### src/rtl/tensor_sequencer.sv
// Tensor sequencer: moves tile data between data memory and the tile
// register files, and drives the MAC engine for result write-back.
module tensor_sequencer #(
  parameter int ADDR_W = 16,
  parameter int DATA_W = 16,
  parameter int ELEMS  = 4,
  parameter int IDX_W  = 2
) (
  input  logic              clk,
  input  logic              reset,
  input  logic              load_a,
  input  logic              load_b,
  input  logic              store_tensor,
  input  logic [ADDR_W-1:0] base_addr,
  output logic              mem_req,
  output logic              mem_we,
  output logic [ADDR_W-1:0] mem_addr,
  output logic [DATA_W-1:0] mem_wdata,
  input  logic              mem_gnt,
  input  logic [DATA_W-1:0] mem_rdata,
  input  logic              mem_rvalid,
  output logic              tile_we_a,
  output logic              tile_we_b,
  output logic [IDX_W-1:0]  tile_idx,
  output logic [DATA_W-1:0] tile_wdata,
  input  logic [DATA_W-1:0] res_data,
  output logic              mac_start,
  input  logic              mac_done,
  output logic              tensor_op_done,
  output logic              busy
);

  typedef enum logic [2:0] {
    S_IDLE,
    S_RD_REQ,
    S_RD_WAIT,
    S_CALC,
    S_WR_REQ,
    S_DONE
  } state_t;

  localparam logic [IDX_W-1:0] LAST = IDX_W'(ELEMS - 1);

  state_t             state_q, state_d;
  logic [IDX_W-1:0]   idx_q, idx_d;
  logic [ADDR_W-1:0]  base_q, base_d;
  logic               op_b_q, op_b_d;
  logic               first_q, first_d;
  logic               armed_q, armed_d;

  logic any_cmd;
  logic st_rd_req, st_rd_wait, st_calc, st_wr_req;

  assign any_cmd = load_a | load_b | store_tensor;

  always_comb begin
    state_d = state_q;
    idx_d   = idx_q;
    base_d  = base_q;
    op_b_d  = op_b_q;
    first_d = first_q;
    armed_d = armed_q;

    // A held command must fall before the next one is accepted
    if (state_q == S_DONE) begin
      armed_d = 1'b0;
    end else if (!any_cmd) begin
      armed_d = 1'b1;
    end

    unique case (state_q)
      S_IDLE: begin
        if (armed_q && any_cmd) begin
          base_d = base_addr;
          idx_d  = '0;
          op_b_d = !load_a && load_b;
          if (load_a || load_b) begin
            state_d = S_RD_REQ;
          end else begin
            state_d = S_CALC;
            first_d = 1'b1;
          end
        end
      end
      S_RD_REQ: begin
        if (mem_gnt) state_d = S_RD_WAIT;
      end
      S_RD_WAIT: begin
        if (mem_rvalid) begin
          if (idx_q == LAST) begin
            state_d = S_DONE;
          end else begin
            idx_d   = idx_q + 1'b1;
            state_d = S_RD_REQ;
          end
        end
      end
      S_CALC: begin
        first_d = 1'b0;
        if (mac_done) begin
          idx_d   = '0;
          state_d = S_WR_REQ;
        end
      end
      S_WR_REQ: begin
        if (mem_gnt) begin
          if (idx_q == LAST) begin
            state_d = S_DONE;
          end else begin
            idx_d = idx_q + 1'b1;
          end
        end
      end
      S_DONE: state_d = S_IDLE;
      default: state_d = S_IDLE;
    endcase
  end

  always_ff @(posedge clk) begin
    if (!reset) begin
      state_q <= S_IDLE;
      idx_q   <= '0;
      base_q  <= '0;
      op_b_q  <= 1'b0;
      first_q <= 1'b0;
      armed_q <= 1'b1;
    end else begin
      state_q <= state_d;
      idx_q   <= idx_d;
      base_q  <= base_d;
      op_b_q  <= op_b_d;
      first_q <= first_d;
      armed_q <= armed_d;
    end
  end

  assign st_rd_req  = (state_q == S_RD_REQ);
  assign st_rd_wait = (state_q == S_RD_WAIT);
  assign st_calc    = (state_q == S_CALC);
  assign st_wr_req  = (state_q == S_WR_REQ);

  assign mem_req   = st_rd_req | st_wr_req;
  assign mem_we    = st_wr_req;
  assign mem_addr  = mem_req ?
                     base_q + {{(ADDR_W-IDX_W){1'b0}}, idx_q} : '0;
  assign mem_wdata = st_wr_req ? res_data : '0;

  assign tile_we_a  = st_rd_wait & mem_rvalid & ~op_b_q;
  assign tile_we_b  = st_rd_wait & mem_rvalid & op_b_q;
  assign tile_idx   = (st_rd_wait | st_wr_req) ? idx_q : '0;
  assign tile_wdata = mem_rdata;

  assign mac_start      = st_calc & first_q;
  assign tensor_op_done = (state_q == S_DONE);
  assign busy           = (state_q != S_IDLE);

endmodule

### config.mk
export PLATFORM = asap7
export DESIGN_NAME = tensor_sequencer
export DESIGN_NICKNAME = d
export VERILOG_FILES = /design/src/rtl/tensor_sequencer.sv
export SDC_FILE = /design/constraint.sdc
export NUM_CORES = 1
export LEC_CHECK = 0
export BUFFER_PORTS_ARGS = -buffer_cell BUFx2_ASAP7_75t_R
export CORE_UTILIZATION = 41
export CORNER = BC
export CTS_CLUSTER_DIAMETER = 10
export DETAILED_ROUTE_END_ITERATION = 6
export HOLD_SLACK_MARGIN = 12.0
export PLACE_DENSITY_LB_ADDON = 0.08
export SYNTH_ARGS = -nofsm -noshare
export SYNTH_HDL_FRONTEND = slang
export SYNTH_SLANG_ARGS = --single-unit
### constraint.sdc
# times in ps, capacitances in fF
create_clock -name clk -period 660 [get_ports clk]
set_input_delay 132 -clock clk [delete_from_list [all_inputs] [get_ports clk]]
set_output_delay 132 -clock clk [all_outputs]
set_load 10 [all_outputs]
Word level (Yosys, flattened, before mapping)
Cells that the tools add are included.
Widths: inputs -> output; s select.

operators by class
  add/subtract/negate cells = 2
  eq/ne operators = 14
  muxes and demuxes = 23
  bitwise operators = 9
  reduce and logical (&&, ||, !) cells = 12

operators by type and width
  operator             count
  $mux 16              2
  $mux 3               7
  $add 16x2->16        1
  $pmux 3 s5           1
  $mux 2               7
  $ne 2x2->1 const B   7
  $pmux 2 s4           1
  $eq 3x2->1 const B   2
  $eq 3x3->1 const B   2
  $reduce_and 6->1     1
  $reduce_and 5->1     1
  $and 1x1->1          4
  $mux 1               4
  $or 1x1->1           4
  $reduce_bool 4->1    1
  $eq 3x1->1 const B   1
  $logic_not 3->1      1
  $reduce_and 3->1     1
  $reduce_bool 3->1    1
  $add 2x1->2 const B  1
  $eq 2x2->1 const B   1
  $logic_and 1x1->1    2
  $ne 2x1->1 const B   1
  $pmux 1 s2           1
  5 further kinds      5

storage, ports and cells
  flip-flop bits (word level) = 24
  input bits = 56

Logic depth before layout (Yosys ltp)
Gate-level depths: netlist of the first run.

  depth in word-level cells = 5
  gate-level depth with buffers = 8
  mapped depth without buffers = 7

Worst setup path after synthesis of the first run
Ideal clock, no wire load.

  kind = register -> output
  from = register idx_q[0]
  to = output port mem_addr[15]
  data arrival time = 223.3 ps
  setup slack = 304.7 ps
  cell stages (with the launch flop) = 9
  path buffers = 1
  cells stage by stage = DFFHQNx1 -> OR2x2 -> FAx1 -> INVx1 -> OR3x1 -> BUFx6f -> OR4x1 -> XOR2x2 -> AND2x2

between the ends
  word-level cells in the longest chain between the ends = 2

ends and longest elaborated chain
  what                      line  RTL
  start: declaration        45    logic [IDX_W-1:0] idx_q, idx_d;
  start signal: assignment  129   idx_q <= idx_d;
  $add 16x2->16             145   base_q + {{(ADDR_W-IDX_W){1'b0}}, idx_q} : '0;
  $mux 16                   144   assign mem_addr = mem_req ?
  end: declaration          17    output logic [ADDR_W-1:0] mem_addr,

No other way between the ends.

Worst setup path in the final report of the first run
  from = register idx_q[0]
  to = output port mem_addr[12]

Same word-level chain as after synthesis.

==> results.sh, run 1 <==
export IMPL_leakage_nw=20.18
export IMPL_syn2layout_area_growth_pct=20.42
export IMPL_worstPathCellList="OR2x2, FAx1, INVx1, OR3x1, OR4x1, XOR2x2, AND2x4, BUFx2"
export IMPL_crit_required_ps=528
export IMPL_slowest_stage="DFFHQNx1_ASAP7_75t_R"
export IMPL_grt_max_degree=35
export IMPL_clkTransAtPathRegs_ps=31
export IMPL_cts_repair_resized=0
export IMPL_drtPass1Iterations=3
export IMPL_setup_viol=0
export IMPL_final_nets=326
export IMPL_worst_setup_path_type="register to primary output"
export IMPL_total_number_of_h_tree_levels=1
export IMPL_cp_slowest_stage_delay_ps=54
export IMPL_antenna_diode_count=0
export IMPL_rsz0062_at_grt="false"
export IMPL_post_synth_cell_area_avg_sq_um=0.1193
export IMPL_dr_first_iter_drc_count=46
export IMPL_grt_usage=0.06915
export IMPL_die_width_microns=9.872
export IMPL_final_area_sq_um=30.60
export IMPL_wl_microns=559
export IMPL_clock_path_buffers=2
export IMPL_m3RoutedLength_microns=222
export IMPL_maxSlewViolCount=0
export IMPL_cp_num_buf_inv=2
export IMPL_global_route_wire_length_before_repair_microns=884
export IMPL_io_buffer_count=80
export IMPL_seq_area_frac_synth=0.2754
export IMPL_cts_num_sinks=24
export IMPL_dr_wl_m4_microns=85
export IMPL_synth_seq_cells=24
export IMPL_finalWeightedCongestion=0.5322
export IMPL_mappedNetlistNets=270
export IMPL_drt_drc_violations_left=0
export IMPL_power_mw=0.1962
export IMPL_num_rows=28
export IMPL_multiInputGateArea_sq_um=15.25
export IMPL_placeableCoreArea_sq_um=59.19
export IMPL_worst_path_dominant_cell_family="simple AND/OR/NAND/NOR gates"
export IMPL_worst_skew_pair_late_latency_ps=37
export IMPL_route_layer_m2_wl_microns=212
export IMPL_fin_setup_tns_ps=0
export IMPL_grt_overflow=0
export IMPL_cts_hold_repair_buffers=0
export IMPL_synthDistinctLibCells=33
export IMPL_dp_hpwl_microns=444
export IMPL_num_fill_cells=339
export IMPL_initial_cell_density_of_the_core=0.4293
export IMPL_dpl_cell_area_sq_um=30.31
export IMPL_layout_worst_path_cycle_share=0.6538
export IMPL_p_per_area_nw_per_um2=6411
export IMPL_most_common_layout_cells="BUFx2_ASAP7_75t_R (83), AND2x2_ASAP7_75t_R (25), DFFHQNx1_ASAP7_75t_R (24), NAND2x1_ASAP7_75t_R (22), OA211x2_ASAP7_75t_R (18)"
export IMPL_hold_path_class="register to register"
export IMPL_cts_tree="done"
export IMPL_cap_violations=0
export IMPL_syn_cell_area_sq_um=25.41
export IMPL_finalCriticalPeriod_ps=431.5
export IMPL_timing_worst_slew_pin_value_ps=218.5
export IMPL_avgViaCountPerCell=6.278
export IMPL_worst_setup_path_end_kind="primary output"
export IMPL_num_io_pins=113
export IMPL_synth_area_leaders="DFFHQNx1_ASAP7_75t_R (28%), AND2x2_ASAP7_75t_R (8.6%), OA211x2_ASAP7_75t_R (8.3%)"
export IMPL_layout_drive_gt1_share=0.5784
export IMPL_worstSetupStartpointType="register"
export IMPL_first_global_vias=1936
export IMPL_floorplan_die_height_microns=9.872
export IMPL_routed_len_inst_microns=1.725
export IMPL_ctsRootBufferMaster="BUFx2_ASAP7_75t_R"
export IMPL_run_status="finished, final reports clean"
export IMPL_worst_ir_drop_vdd_mv=1.231
export IMPL_layout_commonest_cell="BUFx2_ASAP7_75t_R"
export IMPL_netlist_instances=213
export IMPL_timing_clock_skew_ps=1.594
export IMPL_die_area_sq_um=97.46
export IMPL_cts_buffers_inserted=3
export IMPL_cp_max_fo=10
export IMPL_postCtsSetupRepairBufs=0
export IMPL_layout_area_seq_sq_um=6.998
export IMPL_finalHoldViolCount=0
export IMPL_via_count=2034
export IMPL_yosysTopAreaCell="DFFHQNx1_ASAP7_75t_R"
export IMPL_yosys_warnings=1
export IMPL_max_slew_margin=0.3171
export IMPL_postRouteAntennaNets=0
export IMPL_max_freq_ghz=2.317
export IMPL_critPathArrivalTime_ps=300
export IMPL_synth_top_cell_area_share=0.2754
## where the power goes
part | switching, mW | total [mW] | internal (mW)
logic | 0.0501 | 0.0904 | 0.0402
registers | 0.0132 | 0.0804 | 0.0672
clock network | 0.0183 | 0.0254 | 0.00715
total | 0.0816 | 0.196 | 0.115
## metrics by stage
stage | instances | setup slack [ps] | hold slack [ps] | util
3_3_place_gp | 320 | 274.6 | 44.83 | 0.5121
6_report | 324 | 228.5 | 45.92 | 0.5170
5_1_grt | 324 | 219.0 | 47.75 | 0.5170
4_1_cts | 324 | 228.0 | 46.29 | 0.5170
2_1_floorplan | 213 | 304.7 | 43.41 | -
3_5_place_dp | 320 | 273.0 | 45.08 | 0.5121
## cells by family after synthesis
kind of cell | Yosys count | synth area share
simple gates | 99 | 0.3643
xor+xnor | 10 | 0.06311
compound gates | 38 | 0.1647
buf+inv | 41 | 0.1245
fa+ha+maj | 1 | 0.008032
flops | 24 | 0.2754
## final cells by class
| class | count | area share |
|---|---|---|
| multi-input combinational | 148 | 0.4983 |
| sequential | 24 | 0.2287 |
| timing repair buffer | 80 | 0.1906 |
| tap | 56 | 0.05336 |
| inverter | 12 | 0.01953 |
| clock buffer | 3 | 0.007146 |
| clock inverter | 1 | 0.002382 |
## cells in the mapped netlist
cell type and number:
AND2x2_ASAP7_75t_R 25, DFFHQNx1_ASAP7_75t_R 24, BUFx2_ASAP7_75t_R 22, NAND2x1_ASAP7_75t_R 22
OA211x2_ASAP7_75t_R 18, AND3x1_ASAP7_75t_R 15, INVx1_ASAP7_75t_R 10, XOR2x2_ASAP7_75t_R 9
OR3x1_ASAP7_75t_R 8, AO21x1_ASAP7_75t_R 7, OR4x1_ASAP7_75t_R 7, OAI21x1_ASAP7_75t_R 6
AND4x1_ASAP7_75t_R 5, OA21x2_ASAP7_75t_R 5, BUFx6f_ASAP7_75t_R 4, NOR2x1_ASAP7_75t_R 4
OR2x2_ASAP7_75t_R 4, NAND3x1_ASAP7_75t_R 2, OR3x2_ASAP7_75t_R 2, AND2x4_ASAP7_75t_R 1
AND3x2_ASAP7_75t_R 1, AND3x4_ASAP7_75t_R 1, AND4x2_ASAP7_75t_R 1, AOI21x1_ASAP7_75t_R 1
BUFx3_ASAP7_75t_R 1, BUFx4f_ASAP7_75t_R 1, BUFx8_ASAP7_75t_R 1, FAx1_ASAP7_75t_R 1
INVx2_ASAP7_75t_R 1, INVx5_ASAP7_75t_R 1, OA22x2_ASAP7_75t_R 1, OR5x1_ASAP7_75t_R 1
XNOR2x2_ASAP7_75t_R 1
## path summary, 6_finish.rpt
| kind | start | slack [ps] | endpoint | cells past startpoint |
|---|---|---|---|---|
| max | idx_q[0] | 228 | mem_addr[12] | 8 |
| min | armed_q | 46 | armed_q | 2 |
| max reg2reg | state_q[1] | 387 | base_q[3] | 3 |
| min reg2reg | armed_q | 46 | armed_q | 2 |
## metal layers
| layer | GRT usage | part of all wire |
|---|---|---|
| M7 | 0 | 0 |
| M6 | 0 | 0 |
| M5 | 0.03144 | 0.068 |
| M4 | 0.04961 | 0.15 |
| M3 | 0.1154 | 0.40 |
| M2 | 0.1471 | 0.38 |
## flip-flops by register name, summed over array words and instances, names as in the netlist
name     cells
op_b_q       1
base_q      16
state_q      3
idx_q        2
armed_q      1
first_q      1
## worst register-to-register path: stages, from the launching register on
cell	delay (ps)
DFFHQNx1_ASAP7_75t_R	79
AND3x4_ASAP7_75t_R	42
NAND3x1_ASAP7_75t_R	90
OA211x2_ASAP7_75t_R	55
No activity file was read; power rests on OpenSTA's default activity.
==> run 2: changes to the inputs <==
==> constraint.sdc (replaced) <==
# times in ps, capacitances in fF
create_clock -name clk -period 380 [get_ports clk]
set_input_delay 76 -clock clk [delete_from_list [all_inputs] [get_ports clk]]
set_output_delay 76 -clock clk [all_outputs]
set_load 10 [all_outputs]
==> run 2 against run 1 <==
Against the previous run: sequential share of layout area fell by 0.10 points; first-iteration DRC count up 17%; worst setup slack worse by 220 ps; clock power increased by 77%; final cell count is 0.62% higher; utilization rose by 0.34 points; clock skew is 0.44 ps higher; wire length up 2.0%; via count up 2.2%.
==> results.sh, run 2 (synthesis results as in run 1) <==
export IMPL_run_status="finished, final reports clean"
export IMPL_die_width_microns=9.872
export IMPL_clock_path_buffers=2
export IMPL_fin_setup_tns_ps=0
export IMPL_cts_hold_repair_buffers=0
export IMPL_max_freq_ghz=2.700
export IMPL_cap_violations=0
export IMPL_finalCriticalPeriod_ps=370.4
export IMPL_worst_setup_path_end_kind="primary output"
export IMPL_drt_drc_violations_left=0
export IMPL_layout_worst_path_cycle_share=0.9746
export IMPL_rsz0062_at_grt="false"
export IMPL_route_layer_m2_wl_microns=222
export IMPL_grt_overflow=0
export IMPL_m3RoutedLength_microns=227
export IMPL_grt_usage=0.07116
export IMPL_leakage_nw=20.46
export IMPL_io_buffer_count=80
export IMPL_timing_clock_skew_ps=2.032
export IMPL_dp_hpwl_microns=445.6
export IMPL_ctsRootBufferMaster="BUFx2_ASAP7_75t_R"
export IMPL_layout_commonest_cell="BUFx2_ASAP7_75t_R"
export IMPL_largest_reg_flops=16
export IMPL_num_fill_cells=368
export IMPL_worst_setup_path_type="register to primary output"
export IMPL_initial_cell_density_of_the_core=0.4293
export IMPL_num_io_pins=113
export IMPL_maxSlewViolCount=0
export IMPL_global_route_wire_length_before_repair_microns=918
export IMPL_layout_drive_gt1_share=0.5889
export IMPL_setup_viol=0
export IMPL_power_mw=0.3405
export IMPL_drtPass1Iterations=3
export IMPL_dr_first_iter_drc_count=54
export IMPL_most_common_layout_cells="BUFx2_ASAP7_75t_R (83), AND2x2_ASAP7_75t_R (25), DFFHQNx1_ASAP7_75t_R (23), NAND2x1_ASAP7_75t_R (22), OA211x2_ASAP7_75t_R (18)"
export IMPL_cts_buffers_inserted=3
export IMPL_cp_max_fo=10
export IMPL_reg_top3="base_q: 16 flops, state_q: 3 flops, idx_q: 2 flops"
export IMPL_via_count=2078
export IMPL_placeableCoreArea_sq_um=59.19
export IMPL_avgViaCountPerCell=6.374
export IMPL_finalHoldViolCount=0
export IMPL_clkTransAtPathRegs_ps=32
export IMPL_first_global_vias=2029
export IMPL_num_rows=28
export IMPL_critPathArrivalTime_ps=294
export IMPL_crit_required_ps=304
export IMPL_die_area_sq_um=97.46
export IMPL_cts_tree="done"
export IMPL_worstSetupStartpointType="register"
export IMPL_timing_worst_slew_pin_value_ps=84.20
export IMPL_final_nets=328
export IMPL_largest_register="base_q"
export IMPL_worst_ir_drop_vdd_mv=2.243
export IMPL_syn2layout_area_growth_pct=21.23
export IMPL_hold_path_class="register to register"
export IMPL_max_slew_margin=0.7369
export IMPL_routed_len_inst_microns=1.748
export IMPL_cts_num_sinks=24
export IMPL_dr_wl_m4_microns=75
export IMPL_wl_microns=570
export IMPL_p_per_area_nw_per_um2=11050
export IMPL_postRouteAntennaNets=0
export IMPL_antenna_diode_count=0
export IMPL_total_number_of_h_tree_levels=1
export IMPL_worst_skew_pair_late_latency_ps=37
export IMPL_finalWeightedCongestion=0.5292
export IMPL_floorplan_die_height_microns=9.872
export IMPL_grt_max_degree=35
## run 2: cell count changes in the layout (fill, tap and decap cells not counted), sizes merged
cell | before | now
BUF | 83 | 85
## run 2: critical path: stages (launching register included)
cell and delay, ps:
DFFHQNx2_ASAP7_75t_R 56, OR2x2_ASAP7_75t_R 22, FAx1_ASAP7_75t_R 20, INVx1_ASAP7_75t_R 17, OR3x2_ASAP7_75t_R 39, OR4x1_ASAP7_75t_R 34
XOR2x2_ASAP7_75t_R 27, AND2x4_ASAP7_75t_R 13, BUFx2_ASAP7_75t_R 25
## run 2: cell type report
class | count | area, sq um | share of cell area
multi-input combinational | 148 | 15.27 | 0.4955
clock inverter | 1 | 0.07290 | 0.002366
clock buffer | 3 | 0.2187 | 0.007099
tap | 56 | 1.633 | 0.05301
sequential | 24 | 7.013 | 0.2276
inverter | 12 | 0.5978 | 0.01940
timing repair buffer | 82 | 6.007 | 0.1950
## run 2: path summary, 6_finish.rpt
check        startpoint           end  slack, ps  cells after the start
max            idx_q[0]  mem_addr[12]         10                      8
min reg2reg     armed_q       armed_q         47                      2
max reg2reg  state_q[0]    state_q[1]        161                      6
min             armed_q       armed_q         47                      2
## run 2: metal layers
metal / up-vias / part of all wire / global-route usage
M7: - / 0 / 0
M6: 0 / 0 / 0
M5: 0 / 0.077 / 0.03445
M4: 67 / 0.13 / 0.04878
M3: 121 / 0.40 / 0.1211
M2: 1066 / 0.39 / 0.1487
M1: 824 / - / -
## run 2: metrics by stage
step / utilization / setup WS [ps] / hold WS, ps / instances / instance area [sq um]
5_1_grt: 0.5204 / 0.9818 / 50.07 / 326 / 30.81
3_3_place_gp: 0.5150 / 50.56 / 45.20 / 322 / 30.49
2_1_floorplan: - / 80.66 / 43.41 / 213 / 25.41
3_5_place_dp: 0.5150 / 47.67 / 45.47 / 322 / 30.49
6_report: 0.5204 / 9.645 / 46.91 / 326 / 30.81
4_1_cts: 0.5200 / 1.195 / 47.09 / 326 / 30.78
## run 2: power breakdown
group | switching, mW | internal [mW]
sequential | 0.0206 | 0.117
combinational | 0.0903 | 0.0680
clock | 0.0324 | 0.0124
## run 2: timing repair
action                     4_1_cts  5_1_grt
setup endpoints to repair        0        5
gates resized for setup          0        2
setup buffers                    0        0
hold endpoints to repair         0        0
